[src/rtl/bcd_entry_scan.sv]
//------------------------------------------------------------------------------
// Module      : bcd_entry_scan
// Description : N-digit BCD keypad entry register with per-digit decimal
//               one-hot decode and a time-multiplexed scan output.
// Revision    : 1.0 - initial release
//------------------------------------------------------------------------------
`default_nettype none

module bcd_entry_scan #(
    parameter int NUM_DIGITS = 4,
    parameter int SCAN_DIV   = 1000
) (
    input  logic                             clk,
    input  logic                             rst,
    input  logic                             key_valid,
    input  logic [3:0]                       key_code,
    output logic [4*NUM_DIGITS-1:0]          digits,
    output logic [10*NUM_DIGITS-1:0]         onehot,
    output logic [$clog2(NUM_DIGITS+1)-1:0]  count,
    output logic                             full,
    output logic                             entry_err,
    output logic [NUM_DIGITS-1:0]            scan_sel,
    output logic [9:0]                       scan_onehot
);

    localparam int CW = $clog2(NUM_DIGITS+1);
    localparam int IW = $clog2(NUM_DIGITS);
    localparam int PW = (SCAN_DIV > 1) ? $clog2(SCAN_DIV) : 1;

    localparam logic [CW-1:0] c_FULL     = CW'(NUM_DIGITS);
    localparam logic [CW-1:0] c_ONE      = CW'(1);
    localparam logic [PW-1:0] c_DIV_LAST = PW'(SCAN_DIV - 1);
    localparam logic [IW-1:0] c_IDX_LAST = IW'(NUM_DIGITS - 1);
    localparam logic [3:0]    c_CLEAR    = 4'd10;
    localparam logic [3:0]    c_BKSP     = 4'd11;

    logic [4*NUM_DIGITS-1:0]  r_digits;
    logic [CW-1:0]            r_count;
    logic                     r_err;
    logic [PW-1:0]            r_presc;
    logic [IW-1:0]            r_idx;
    logic [10*NUM_DIGITS-1:0] w_onehot;
    logic [9:0]               w_scan;

    // Entry register: newest digit always sits in slot 0
    always_ff @(posedge clk or posedge rst) begin
        if (rst) begin
            r_digits <= '1;
            r_count  <= '0;
            r_err    <= 1'b0;
        end else begin
            r_err <= 1'b0;
            if (key_valid) begin
                if (key_code <= 4'd9) begin
                    if (r_count < c_FULL) begin
                        r_digits <= {r_digits[4*NUM_DIGITS-5:0], key_code};
                        r_count  <= r_count + c_ONE;
                    end else begin
                        r_err <= 1'b1;
                    end
                end else if (key_code == c_CLEAR) begin
                    r_digits <= '1;
                    r_count  <= '0;
                end else if (key_code == c_BKSP) begin
                    if (r_count != '0) begin
                        r_digits <= {4'hF, r_digits[4*NUM_DIGITS-1:4]};
                        r_count  <= r_count - c_ONE;
                    end else begin
                        r_err <= 1'b1;
                    end
                end else begin
                    r_err <= 1'b1;
                end
            end
        end
    end

    // Scan prescaler and channel index free-run regardless of key activity
    always_ff @(posedge clk or posedge rst) begin
        if (rst) begin
            r_presc <= '0;
            r_idx   <= '0;
        end else if (r_presc == c_DIV_LAST) begin
            r_presc <= '0;
            r_idx   <= (r_idx == c_IDX_LAST) ? '0 : r_idx + IW'(1);
        end else begin
            r_presc <= r_presc + PW'(1);
        end
    end

    generate
        for (genvar k = 0; k < NUM_DIGITS; k++) begin : g_dec
            logic [3:0] w_nib;
            assign w_nib = r_digits[4*k +: 4];
            assign w_onehot[10*k +: 10] = (w_nib <= 4'd9) ? (10'd1 << w_nib) : 10'd0;
        end
    endgenerate

    always_comb begin
        w_scan = '0;
        for (int k = 0; k < NUM_DIGITS; k++) begin
            if (r_idx == IW'(k)) begin
                w_scan = w_onehot[10*k +: 10];
            end
        end
    end

    assign digits      = r_digits;
    assign onehot      = w_onehot;
    assign count       = r_count;
    assign full        = (r_count == c_FULL);
    assign entry_err   = r_err;
    assign scan_sel    = NUM_DIGITS'(1) << r_idx;
    assign scan_onehot = w_scan;

endmodule

`default_nettype wire

[config.mk]
export PLATFORM = ihp-sg13g2
export DESIGN_NAME = bcd_entry_scan
export DESIGN_NICKNAME = d
export VERILOG_FILES = /design/src/rtl/bcd_entry_scan.sv
export SDC_FILE = /design/constraint.sdc
export NUM_CORES = 1
export LEC_CHECK = 0
export BUFFER_PORTS_ARGS = -buffer_cell sg13g2_buf_2
export CAP_MARGIN = 20
export CORE_MARGIN = 17
export CORE_UTILIZATION = 52
export CTS_CLUSTER_SIZE = 7
export DETAILED_ROUTE_END_ITERATION = 8
export PLACE_DENSITY = 0.85
export SLEW_MARGIN = 20
export SYNTH_ARGS = -nofsm -noshare
export SYNTH_HDL_FRONTEND = slang
export SYNTH_SLANG_ARGS = --single-unit
[constraint.sdc]
create_clock -name clk -period 1.35 [get_ports clk]
set_input_delay 0.27 -clock clk [delete_from_list [all_inputs] [get_ports clk]]
set_output_delay 0.27 -clock clk [all_outputs]
set_load 0.01 [all_outputs]
[ihp-sg13g2_excerpts/config.mk]
# From ihp-sg13g2/config.mk (excerpt)
# The design's config.mk overrides what is set with ?=.
export DONT_USE_CELLS += \
sg13g2_lgcp_1 \
sg13g2_sighold \
sg13g2_slgcp_1 \
sg13g2_dfrbp_2
export IO_PLACER_V ?= Metal2
export IO_PLACER_H ?= Metal3
export CORE_MARGIN ?= 17.5
export PLACE_DENSITY ?= 0.65
export MIN_ROUTING_LAYER    ?= Metal2
export MAX_ROUTING_LAYER    ?= Metal5
[ihp-sg13g2_excerpts/tech.lef]
# From ihp-sg13g2/lef/sg13g2_tech.lef (excerpt)
LAYER Metal1
  TYPE ROUTING ;
  DIRECTION HORIZONTAL ;
  PITCH 0.42 ;
  WIDTH 0.16 ;
END Metal1
LAYER Metal2
  TYPE ROUTING ;
  DIRECTION VERTICAL ;
  PITCH 0.48 ;
  WIDTH 0.20 ;
END Metal2
LAYER Metal3
  TYPE ROUTING ;
  DIRECTION HORIZONTAL ;
  PITCH 0.42 ;
  WIDTH 0.20 ;
END Metal3
LAYER Metal4
  TYPE ROUTING ;
  DIRECTION VERTICAL ;
  PITCH 0.48 ;
  WIDTH 0.20 ;
END Metal4
LAYER Metal5
  TYPE ROUTING ;
  DIRECTION HORIZONTAL ;
  PITCH 0.42 ;
  WIDTH 0.20 ;
END Metal5
# From ihp-sg13g2/lef/sg13g2_stdcell.lef (excerpt)
SITE CoreSite
  CLASS CORE ;
  SIZE 0.48 BY 3.78 ;
END CoreSite
[ihp-sg13g2_excerpts/setRC.tcl]
# From ihp-sg13g2/setRC.tcl (excerpt)
# kohm/um and pF/um, for estimates until the routed wires are extracted.
set_layer_rc -layer Metal2 -resistance 2.53519E-03 -capacitance 1.69121E-04
set_layer_rc -layer Metal3 -resistance 1.54329E-03 -capacitance 1.82832E-04
set_layer_rc -layer Metal4 -resistance 6.31424E-04 -capacitance 1.66454E-04
set_layer_rc -layer Metal5 -resistance 6.84051E-04 -capacitance 8.57431E-05
set_wire_rc -signal -resistance 2.07259E-03 -capacitance 1.73072E-04
set_wire_rc -clock -resistance 2.48603E-03 -capacitance 1.44812E-04
[ihp-sg13g2_excerpts/cells.lib]
/* An excerpt, not the whole library; the values are those that the flow read. Cells: for some kinds
   of gate, the type with the most instances after synthesis of the first run. It also covers part
   of the worst setup path after layout of the first run. Delay tables are given for some arcs of
   that path, cut to the rows and columns near its slews and loads. Of an arc's conditions, only
   those that set its delay on the path are kept. The other tables are samples, cut to their first
   index points. Other cells, attributes and tables are omitted. */
/* ihp-sg13g2/lib/sg13g2_stdcell_typ_1p20V_25C.lib */
library (sg13g2_stdcell_typ_1p20V_25C) {
  delay_model : table_lookup;
  capacitive_load_unit (1,pf);
  leakage_power_unit : "1pW";
  time_unit : "1ns";
  voltage_unit : "1V";
  nom_temperature : 25;
  nom_voltage : 1.2;
  operating_conditions (sg13g2_stdcell_typ_1p20V_25C) {
    process : 1;
    temperature : 25;
    voltage : 1.2;
  }
  lu_table_template (TIMING_DELAY_7x7ds1) {
    variable_1 : input_net_transition;
    variable_2 : total_output_net_capacitance;
  }
  power_lut_template (passive_POWER_7x1ds1) {
    variable_1 : input_transition_time;
  }
  cell (sg13g2_a22oi_1) {
    area : 10.8486;
    cell_leakage_power : 138.865;
    pin (Y) {
      direction : "output";
      function : "!((A1*A2)+(B1*B2))";
      max_capacitance : 0.3;
      timing () {
        related_pin : "B1";
        timing_sense : negative_unate;
        timing_type : combinational;
        when : "(A1 * !A2)";
        cell_fall (TIMING_DELAY_7x7ds1) {
          index_1 ("0.0966, 0.174, 0.3294");
          index_2 ("0.001, 0.0234");
          values ( \
            "0.0650739, 0.169775", \
            "0.0807496, 0.201356", \
            "0.101953, 0.253105" \
          );
        }
      }
    }
    pin (A1) {
      direction : "input";
      capacitance : 0.00310361;
    }
    pin (A2) {
      direction : "input";
      capacitance : 0.00309569;
    }
    pin (B1) {
      direction : "input";
      capacitance : 0.00303787;
    }
    pin (B2) {
      direction : "input";
      capacitance : 0.00301539;
    }
  }
  cell (sg13g2_buf_2) {
    area : 9.072;
    pin (X) {
      direction : "output";
      function : "A";
      max_capacitance : 0.6;
      timing () {
        related_pin : "A";
        timing_sense : positive_unate;
        timing_type : combinational;
        cell_rise (TIMING_DELAY_7x7ds1) {
          index_1 ("0.0186, 0.0966");
          index_2 ("0.001, 0.0468");
          values ( \
            "0.0560683, 0.126202", \
            "0.0935084, 0.164723" \
          );
        }
      }
    }
    pin (A) {
      direction : "input";
      capacitance : 0.00261926;
    }
  }
  cell (sg13g2_dfrbpq_1) {
    area : 48.9888;
    cell_leakage_power : 510.516;
    pin (Q) {
      direction : "output";
      function : "IQ";
      max_capacitance : 0.3;
      timing () {
        related_pin : "CLK";
        timing_sense : non_unate;
        timing_type : rising_edge;
        cell_rise (TIMING_DELAY_7x7ds1) {
          index_1 ("0.0186, 0.0966");
          index_2 ("0.0234, 0.039");
          values ( \
            "0.221556, 0.264872", \
            "0.259702, 0.303134" \
          );
        }
      }
    }
    pin (CLK) {
      direction : "input";
      capacitance : 0.00276968;
      internal_power () {
        rise_power (passive_POWER_7x1ds1) {
          index_1 ("0.0186, 0.0966");
          values ( \
            "0.0110468, 0.0106605" \
          );
        }
      }
    }
    pin (D) {
      direction : "input";
      capacitance : 0.00141962;
    }
    pin (RESET_B) {
      direction : "input";
      capacitance : 0.00508666;
    }
    ff (IQ,IQN) {
      clear : "RESET_B'";
      clocked_on : "CLK";
      next_state : "D";
    }
  }
  cell (sg13g2_inv_1) {
    area : 5.4432;
    cell_leakage_power : 63.0032;
    pin (Y) {
      direction : "output";
      function : "!(A)";
      max_capacitance : 0.3;
    }
    pin (A) {
      direction : "input";
      capacitance : 0.00286745;
    }
  }
  cell (sg13g2_nand2_1) {
    area : 7.2576;
    cell_leakage_power : 81.2456;
    pin (Y) {
      direction : "output";
      function : "!(A*B)";
      max_capacitance : 0.3;
      timing () {
        related_pin : "B";
        timing_sense : negative_unate;
        timing_type : combinational;
        cell_fall (TIMING_DELAY_7x7ds1) {
          index_1 ("0.0966, 0.174");
          index_2 ("0.0234, 0.039");
          values ( \
            "0.16506, 0.229528", \
            "0.196359, 0.264002" \
          );
        }
      }
    }
    pin (A) {
      direction : "input";
      capacitance : 0.00288593;
    }
    pin (B) {
      direction : "input";
      capacitance : 0.00297812;
    }
  }
  cell (sg13g2_nor2_1) {
    area : 7.2576;
    cell_leakage_power : 82.9235;
    pin (Y) {
      direction : "output";
      function : "!(A+B)";
      max_capacitance : 0.3;
    }
    pin (A) {
      direction : "input";
      capacitance : 0.00304068;
    }
    pin (B) {
      direction : "input";
      capacitance : 0.00291906;
    }
  }
  cell (sg13g2_nor2_2) {
    area : 10.8864;
    pin (Y) {
      direction : "output";
      function : "!(A+B)";
      max_capacitance : 0.3;
      timing () {
        related_pin : "B";
        timing_sense : negative_unate;
        timing_type : combinational;
        cell_rise (TIMING_DELAY_7x7ds1) {
          index_1 ("0.0186, 0.0966, 0.174");
          index_2 ("0.001, 0.0234, 0.039");
          values ( \
            "0.0310609, 0.0993172, 0.144975", \
            "0.0515849, 0.133242, 0.179925", \
            "0.062146, 0.161613, 0.212425" \
          );
        }
      }
    }
    pin (A) {
      direction : "input";
      capacitance : 0.00580332;
    }
    pin (B) {
      direction : "input";
      capacitance : 0.00560432;
    }
  }
}
=== The excerpt's cells in the synthesized netlist of the first run ===
{| class="wikitable"
|+ Instances and area
! cell type !! count !! total area (sq um)
|-
| nor2_1 || 63 || 457.2
|-
| nand2_1 || 54 || 391.9
|-
| dfrbpq_1 || 32 || 1567.6
|-
| inv_1 || 25 || 136.1
|-
| a22oi_1 || 21 || 227.8
|-
| buf_2 || 2 || 18.1
|-
| nor2_2 || 1 || 10.9
|-
| types not in the excerpt (21) || 99 || 1077.8
|-
| total || 297 || 3887.5
|}

=== Worst setup path after layout of the first run, arc by arc ===
Extracted parasitics: loads include the wires, and delays are computed at the effective capacitance, not at the whole load.

* Path type: reg-to-output
* Clock arrival at the launching flip-flop: 0.2093 ns

{| class="wikitable"
|+ Arc by arc
! cell type !! timing arc !! edge in and out !! wire delay to the input (ns) !! slew at the input (ns) !! fanout !! output load (pF) !! arc delay (ns) !! output arrival (ns)
|-
| dfrbpq_1 || CLK to Q || rise to rise || 0.0000 || 0.0369 || 5 || 0.0310 || 0.2513 || 0.4607
|-
| nand2_1 || B to Y || rise to fall || 0.0004 || 0.1311 || 5 || 0.0240 || 0.1813 || 0.6423
|-
| nor2_2 || B to Y || fall to rise || 0.0001 || 0.1529 || 4 || 0.0190 || 0.1352 || 0.7777
|-
| a22oi_1 || B1 to Y || rise to fall || 0.0002 || 0.1152 || 1 || 0.0047 || 0.0867 || 0.8646
|-
| nand2_1 || A to Y || fall to rise || 0.0000 || 0.0720 || 1 || 0.0074 || 0.0598 || 0.9245
|-
| buf_2 || A to X || rise to rise || 0.0001 || 0.0512 || 1 || 0.0142 || 0.0920 || 1.0166
|}

* Data arrival time: 1.0167 ns
* Required time: 1.0800 ns
* Slack: 0.0633 ns

==> impl_results.md, run 1 <==
- Root cell of the clock tree: buf_4
- Slew HR: 87.52%
- Hold Crit Start: key_valid
- WL Metal2: 4539 um
- Via count: 2390
- Die area: 14510 um2
- Number of cells on the worst reg-to-reg path: 8
- Final setup violation count: 0
- Initial Util: 54.42%
- Endpoint type of the worst setup path: primary output
- Register area share after synthesis: 40.33%
- Tot GR Track Use: 8.800%
- Internal power: 0.002568 W
- Post-synth top area share: 40.33%
- Clock transition at path regs: 0.04 ns
- I/O Pins: 82
- Power share of the combinational group: 43.6%
- Status: finished clean
- Compound-Gate Fraction of Synth Area: 16.92%
- Number of remaining DRC errors: 0
- Post-route ant nets: 0
- Final Slew Violations: 0
- Worst skew pair latency: 0.21 ns
- DR iter-0 viols: 122
- Max Fanout on Critical Path: 5
- Clock Skews: 0.004205 ns
- Vias in the first global route: 2378
- Max_cap viols: 0
- Achievable Freq: 777.2 MHz
- TritonCTS Sinks: 32
- Nets: 409
- Leak: 165.7 nW
- Critical R2R Launch: count[1]
- Post-synthesis simple-gate area fraction: 32.34%
- Critical path class: reg -> out
- Critical path launch point type: flop
- Die Width: 120.5 um
- Die height: 120.5 um
- Final Wtd Congestion: 0.4895
- First-pass DRT Iterations: 4
- Dominant cell type by area after synthesis: dfrbpq_1
- Most frequent cells in the layout: 83 x buf_2, 55 x nor2_1, 47 x nand2_1, 28 x dfrbpq_1, 24 x inv_1
- CP Data Arrival Time: 1.02 ns
- Max-fanout violation count: 0
- Net Sw Frac: 38.08%
- Crit path time final: 1.287 ns
- Post-Syn Area per Cell: 13.09 um2
- Largest family of logic cells by synthesized area: simple AND/OR/NAND/NOR gates
- Synthesized instance count: 297
- Syn Nets: 304
- Slew @ Worst Pin: 0.3128 ns
- H-tree depth: 3
- Share of cells above drive strength 1: 30.00%
- Post-route setup slack: 0.06326 ns
- Clock Power Share: 10.8%
- Max IR drop VDD: 14990 uV
- Filler instances: 374
- Final HPWL DP: 7639 um
- Post-Layout Cell Count: 400
- Cell Area, Synth: 3888 um2
- P_sw: 0.001579 W
- Inst Count DP: 391
- CTS Hold Bufs: 0
- Ranking of synthesized cells by area: dfrbpq_1 40%, nor2_1 12%, nand2_1 10%
- CTS tree: done
- Placement Setup Slack: 0.09924 ns
- Area Overhead vs Synth: 26.22%
- Port buffer count: 81
- Top Layer Used: Metal5
- Number of setup buffers added after CTS: 0
- Commonest non-fill, non-tap cell in the layout: buf_2
- Tcrit/Tclk final: 95.31%
- XOR/XNOR Fraction of Synth Area: 3.360%
- Grt total ovfl: 0
- Worst-case clock buffer depth: 2
- Reg2reg end: digits[13]
- TritonCTS Buffers: 9
- Ys Warns: 1
- DR WL Metal3: 4483 um
- Hold depth: 2
- First-pass GRT wire length: 14640 um
- WP data required: 1.08 ns
- Register share of total power: 45.7%
- R2R setup slack: 0.17 ns
- PwrDens: 845.1 nW/um2
- N_diodes: 0
- WL/cell: 23.54 um
- Area of the core: 7145 um2
- RSZ-0062 raised after global routing: true
- Largest net degree at the start of global routing: 9
- Post-layout util: 68.69%
- Antenna violations before repair: 0
- Total Power: 0.004148 W
- Final Hold Vio Count: 0
- Tap Cells: 0
- Post-Route WL: 9416 um
- Worst hold endpoint: entry_err
- Flop and latch count out of synthesis: 32
- Distinct cells, synth: 28
- Row count: 22
- DR WL Metal4: 372 um
- Mux cell area share after synthesis: 0%
- Vias per std cell: 5.975
- Hold crit path type: in -> reg
[cell type report]
type / count / area (um2) / share of cell area [%]
clock buffers: 9 / 130.6 / 2.662
repair buffers: 107 / 943.5 / 19.22
flip-flops and latches: 32 / 1575 / 32.09
inverters: 25 / 137.9 / 2.810
multi-input cells: 227 / 2121 / 43.22
[state kept, by name, summed over array words and instances, names as in the netlist]
name	cells
count	3
digits	16
entry_err	1
r_idx	2
r_presc	10
[synthesized netlist by cell type]
cell type	instances
a22oi_1	21
nand3_1	4
nor4_2	1
buf_1	8
and2_1	6
a21o_1	3
buf_8	2
nor3_1	11
xor2_1	5
nand3b_1	2
nand4_1	3
nand2_1	54
a221oi_1	11
nand2b_1	2
or2_1	3
buf_4	1
and4_1	1
buf_2	2
a21o_2	1
nor2_2	1
xnor2_1	4
or3_1	1
a21oi_1	15
inv_1	25
dfrbpq_1	32
nor2_1	63
o21ai_1	9
nor2b_1	6
[per-stage QoR]
step | cell area (um2) | hold slack [ns] | TNS (ns)
after floorplan | 3888 | 0.2626 | 0
after global placement | 4694 | 0.2779 | 0
after detailed placement | 4694 | 0.2766 | 0
after CTS | 4835 | 0.2077 | 0
after global routing | 4908 | 0.2064 | -0.04865
final | 4908 | 0.2154 | 0
[how the worst max path moves through the flow]
stage	startpoint	end	slack [ns]
after floorplan	key_code[0]	count[2]	0.31
after global placement	key_code[1]	digits[12]	0.14
after detailed placement	key_code[1]	digits[12]	0.1
after CTS	digits[14]	scan_onehot[7]	0.002
after global routing	r_idx[1]	scan_onehot[3]	-0.02
final	digits[15]	scan_onehot[1]	0.06
[critical path, cell delays in order, from the launching register on]
cell and delay (ns):
dfrbpq_1 0.25, nand2_1 0.18, nor2_2 0.14, a22oi_1 0.09, nand2_1 0.06, buf_2 0.09
[layer usage]
layer   GRT usage [%]  up-vias
Metal5              0        -
Metal2          20.97     1087
Metal3          14.89       66
Metal4              0        2
Metal1              -     1235
[power groups by stage]
stage | Clock [W] | Combinational [W] | Sequential [W]
after global routing | 0.000495 | 0.00200 | 0.00193
final | 0.000446 | 0.00181 | 0.00189
after global placement | 0 | 0.00172 | 0.00187
after CTS | 0.000457 | 0.00177 | 0.00187
after detailed placement | 0 | 0.00176 | 0.00188
after floorplan | 0 | 0.00101 | 0.00180
[repair_timing]
item | 4_1_cts | 5_1_grt
resized for setup | 3 | 21
pin swaps | 0 | 0
setup endpoints to repair | 6 | 10
[cell families after synthesis]
family / after synthesis
and+or+nand+nor: 158
DFF: 32
buffers and inverters: 38
AOI/OAI and AO/OA: 60
xor gates and xnor gates: 9
(Power assumes the default switching activity.)
==> inputs of run 2 (changes only) <==
MAX_ROUTING_LAYER = Metal4   (was unset)
==> impl_results.md, run 2 (synthesis results as in run 1) <==
- Worst path most repeated cell: nand2_1
- Hold Crit Start: key_valid
- Multi-input logic area: 2128 um2
- Share of cells above drive strength 1: 30.27%
- Critical path launch point type: flop
- Crit path time final: 1.285 ns
- Total Power: 0.004178 W
- Area of the core: 7145 um2
- Endpoint type of the worst setup path: primary output
- Busiest layer in global routing: Metal2
- Worst-case clock buffer depth: 2
- Clock Skews: 0.005444 ns
- R2R setup slack: 0.16 ns
- Largest net degree at the start of global routing: 9
- Max Fanout on Critical Path: 7
- Max IR drop VDD: 14870 uV
- Final Hold Vio Count: 0
- Number of cells on the worst reg-to-reg path: 8
- Worst-path cell chain: inv_1, nand2_1, nor2_1, a22oi_1, nand2_1, buf_2
- Reg2reg end: digits[13]
- TritonCTS Buffers: 9
- CTS tree: done
- Via count: 2381
- Post-route ant nets: 0
- Die height: 120.5 um
- N_diodes: 0
- Row count: 22
- H-tree depth: 3
- Post-Layout Cell Count: 403
- Metal3 Track Usage GR: 14.76%
- CP Data Arrival Time: 1.02 ns
- Register area: 1575 um2
- Filler instances: 372
- Tap Cells: 0
- WL/cell: 23.44 um
- Max-fanout violation count: 0
- Vias in the first global route: 2390
- Vias per std cell: 5.908
- Critical R2R Launch: count[1]
- Tot GR Track Use: 12.27%
- Routing usage on Metal4: 0%
- DR iter-0 viols: 150
- Initial Util: 54.42%
- Clock transition at path regs: 0.04 ns
- Final HPWL DP: 7639 um
- Die area: 14510 um2
- First-pass DRT Iterations: 4
- TritonCTS Sinks: 32
- Max reg flops: 16
- Grt total ovfl: 0
- Hold crit path type: in -> reg
- First-pass GRT wire length: 14650 um
- Worst skew pair latency: 0.21 ns
- Critical path class: reg -> out
- Post-Route WL: 9445 um
- Tcrit/Tclk final: 95.22%
- Commonest non-fill, non-tap cell in the layout: buf_2
- CP max stage cell: dfrbpq_2
- I/O Pins: 82
- Inst Count DP: 391
- Number of remaining DRC errors: 0
- Hold depth: 2
- RSZ-0062 raised after global routing: true
- Antenna violations before repair: 0
- Final Slew Violations: 0
- Root cell of the clock tree: buf_4
- Status: finished clean
- Area Overhead vs Synth: 26.97%
- Top delay family on crit path: simple AND/OR/NAND/NOR gates
- Die Width: 120.5 um
- Final Wtd Congestion: 0.6070
- Delay of the slowest cell on the worst path: 0.23 ns
- Slew HR: 87.39%
- Sum of buffers and inverters on the critical path: 2
- Port buffer count: 81
- Nets: 412
- PwrDens: 846.3 nW/um2
- Leak: 164.2 nW
- Slew @ Worst Pin: 0.3162 ns
- Metal2 Usage GRT: 21.27%
- Achievable Freq: 777.9 MHz
- Worst hold endpoint: entry_err
- Most frequent cells in the layout: 83 x buf_2, 55 x nor2_1, 45 x nand2_1, 28 x dfrbpq_1, 26 x buf_1
- WP data required: 1.08 ns
- Final setup violation count: 0
- Max_cap viols: 0
-- run 2: worst max-delay path by stage --
stage | cells past startpoint | from | endpoint
6_report | 6 | digits[5] | scan_onehot[2]
3_3_place_gp | 9 | key_code[1] | digits[12]
5_1_grt | 5 | digits[7] | scan_onehot[3]
3_5_place_dp | 9 | key_code[1] | digits[12]
2_1_floorplan | 7 | key_code[0] | count[2]
4_1_cts | 6 | digits[14] | scan_onehot[7]
-- run 2: repair_timing --
| action | in CTS | in global routing |
|---|---|---|
| hold buffers | 0 | 0 |
| endpoints found under the hold margin | 0 | 0 |
| setup endpoints to repair | 6 | 10 |
| gates resized for setup | 3 | 23 |
| setup buffers | 0 | 3 |
-- run 2: per-layer routing --
metal,routed length [um],up-vias
Metal5,0,-
Metal4,287,0
Metal3,4513,60
Metal2,4644,1084
Metal1,-,1237
-- run 2: area by class of cell --
cell class	instances	share of cell area, %
clock buffer	9	2.646
multi-input combinational	227	43.11
inverter	25	2.793
timing repair buffer	110	19.55
sequential	32	31.90
-- run 2: per-stage QoR --
step | utilization [%] | hold WS [ns] | worst slack (ns) | area (um2) | setup TNS [ns]
floorplan | - | 0.2626 | 0.3105 | 3888 | 0
global placement | 65.69 | 0.2779 | 0.1359 | 4694 | 0
detailed placement | 65.69 | 0.2766 | 0.09924 | 4694 | 0
CTS | 67.67 | 0.2077 | 0.002414 | 4835 | 0
global route | 69.10 | 0.2048 | -0.02780 | 4937 | -0.05978
finish | 69.10 | 0.2118 | 0.06452 | 4937 | 0
-- run 2: power by group --
group	total [W]	switching, W	internal (W)
clock network	0.000453	0.000210	0.000243
logic	0.00183	0.00114	0.000686
registers	0.00190	0.000242	0.00165
total	0.00418	0.00160	0.00258
==> inputs of run 3 (changes only) <==
PLACE_DENSITY = 0.82   (was 0.85)
clock period = 1.4 ns   (was 1.35 ns; I/O delays follow)
==> impl_results.md, run 3 (synthesis results as in run 1) <==
- Inst Count DP: 386
- Final Wtd Congestion: 0.6447
- Slew @ Worst Pin: 0.3771 ns
- Tcrit/Tclk final: 94.36%
- N_diodes: 0
- DR iter-0 viols: 238
- Row count: 22
- Design area: 4893 um2
- Nets: 407
- Max Fanout on Critical Path: 6
- Worst-case clock buffer depth: 2
- Delay of the slowest cell on the worst path: 0.26 ns
- R2R setup slack: 0.22 ns
- TritonCTS Buffers: 9
- Initial Util: 54.42%
- CTS Hold Bufs: 0
- Tot GR Track Use: 12.98%
- Max_cap viols: 0
- Critical path launch point type: flop
- WP data required: 1.12 ns
- Tap Cells: 0
- Number of cells on the worst reg-to-reg path: 8
- Crit path launch: r_idx[0]
- Port buffer count: 81
- Worst skew pair latency: 0.22 ns
- Post-Layout Cell Count: 398
- First-pass DRT Iterations: 4
- CTS tree: done
- I/O Pins: 82
- Root cell of the clock tree: buf_4
- Leak: 165.5 nW
- Vias per std cell: 6.231
- Number of remaining DRC errors: 0
- Max IR drop VDD: 13840 uV
- H-tree depth: 3
- Final setup violation count: 0
- Grt total ovfl: 0
- Clock Skews: 0.004514 ns
- Area Overhead vs Synth: 25.85%
- Share of cells above drive strength 1: 31.41%
- Most frequent cells in the layout: 87 x buf_2, 55 x nor2_1, 47 x nand2_1, 30 x dfrbpq_1
- Vias in the first global route: 2409
- Commonest non-fill, non-tap cell in the layout: buf_2
- Critical path class: reg -> out
- Endpoint type of the worst setup path: primary output
- Post-Route WL: 9956 um
- First-pass GRT wire length: 15310 um
- Die Width: 120.5 um
- Final Hold Vio Count: 0
- Hold crit path type: in -> reg
- Slew HR: 84.96%
- Critical Path End: scan_onehot[7]
- Worst-path cell chain: nand2_1, nor2_2, a22oi_1, nand2_1, buf_2
- Antenna violations before repair: 0
- Post-DP Area: 4654 um2
- Post-route ant nets: 0
- Max-fanout violation count: 0
- Area of the core: 7145 um2
- Filler instances: 384
- CP max stage cell: dfrbpq_1
- Crit path time final: 1.321 ns
- TritonCTS Sinks: 32
- WL/cell: 25.02 um
- Via count: 2480
- Worst path most repeated cell: nand2_1
- Achievable Freq: 757.0 MHz
- Max reg flops: 16
- Largest net degree at the start of global routing: 9
- Clock transition at path regs: 0.04 ns
- Die area: 14510 um2
- Die height: 120.5 um
- PwrDens: 823.7 nW/um2
- Final HPWL DP: 7990 um
- Critical R2R Launch: count[1]
- CP Data Arrival Time: 1.04 ns
- Status: finished clean
- Reg2reg end: digits[15]
- Final Slew Violations: 0
-- run 3: repair_timing --
item	CTS	global route
pin swaps	0	2
setup endpoints to repair	4	10
setup buffers	0	3
gates resized for setup	2	24
-- run 3: worst max-delay path, delay by kind of cell (launching register included) --
kind	cells	cell delay, ns
AO/OA/AOI/OAI	1	0.10
buffers and inverters	1	0.09
flip-flops	1	0.26
AND/OR/NAND/NOR	3	0.38
-- run 3: how the worst min path moves through the flow --
| stage | from | end | slack [ns] | depth (start not counted) |
|---|---|---|---|---|
| after floorplan | r_presc[4] | r_presc[4] | 0.26 | 1 |
| after detailed placement | r_presc[4] | r_presc[4] | 0.28 | 1 |
| after global routing | key_valid | entry_err | 0.21 | 2 |
| final | key_valid | entry_err | 0.22 | 2 |
| after CTS | key_valid | entry_err | 0.22 | 2 |
| after global placement | r_presc[4] | r_presc[4] | 0.28 | 1 |
-- run 3: power by group --
part	switching, W	internal [W]	total, W
registers	0.000273	0.00159	0.00186
clock network	0.000205	0.000234	0.000440
logic	0.00108	0.000643	0.00173
-- run 3: area by class of cell --
class | instances | area, um2 | area share (%)
clock buffer | 9 | 130.6 | 2.670
inverter | 25 | 143.3 | 2.929
multi-input combinational | 227 | 2121 | 43.34
timing repair buffer | 105 | 927.2 | 18.95
sequential | 32 | 1571 | 32.11
-- run 3: metal layers --
metal | GRT usage, % | vias up | wire [um]
Metal1 | - | 1228 | -
Metal4 | 0.1644 | 0 | 506
Metal3 | 15.21 | 99 | 4896
Metal5 | - | - | 0
Metal2 | 22.88 | 1153 | 4553
-- run 3: stage by stage --
step                      setup WS [ns]  hold WS [ns]  power [W]  setup TNS, ns  util [%]
after floorplan                  0.3505        0.2626   0.002713              0         -
after global placement           0.1759        0.2802   0.003450              0     65.13
after detailed placement         0.1068        0.2823   0.003500              0     65.13
after CTS                      0.005494        0.2159   0.003940              0     67.06
after global routing           -0.01668        0.2069   0.004288       -0.01668     68.49
final                           0.07902        0.2206   0.004031              0     68.49
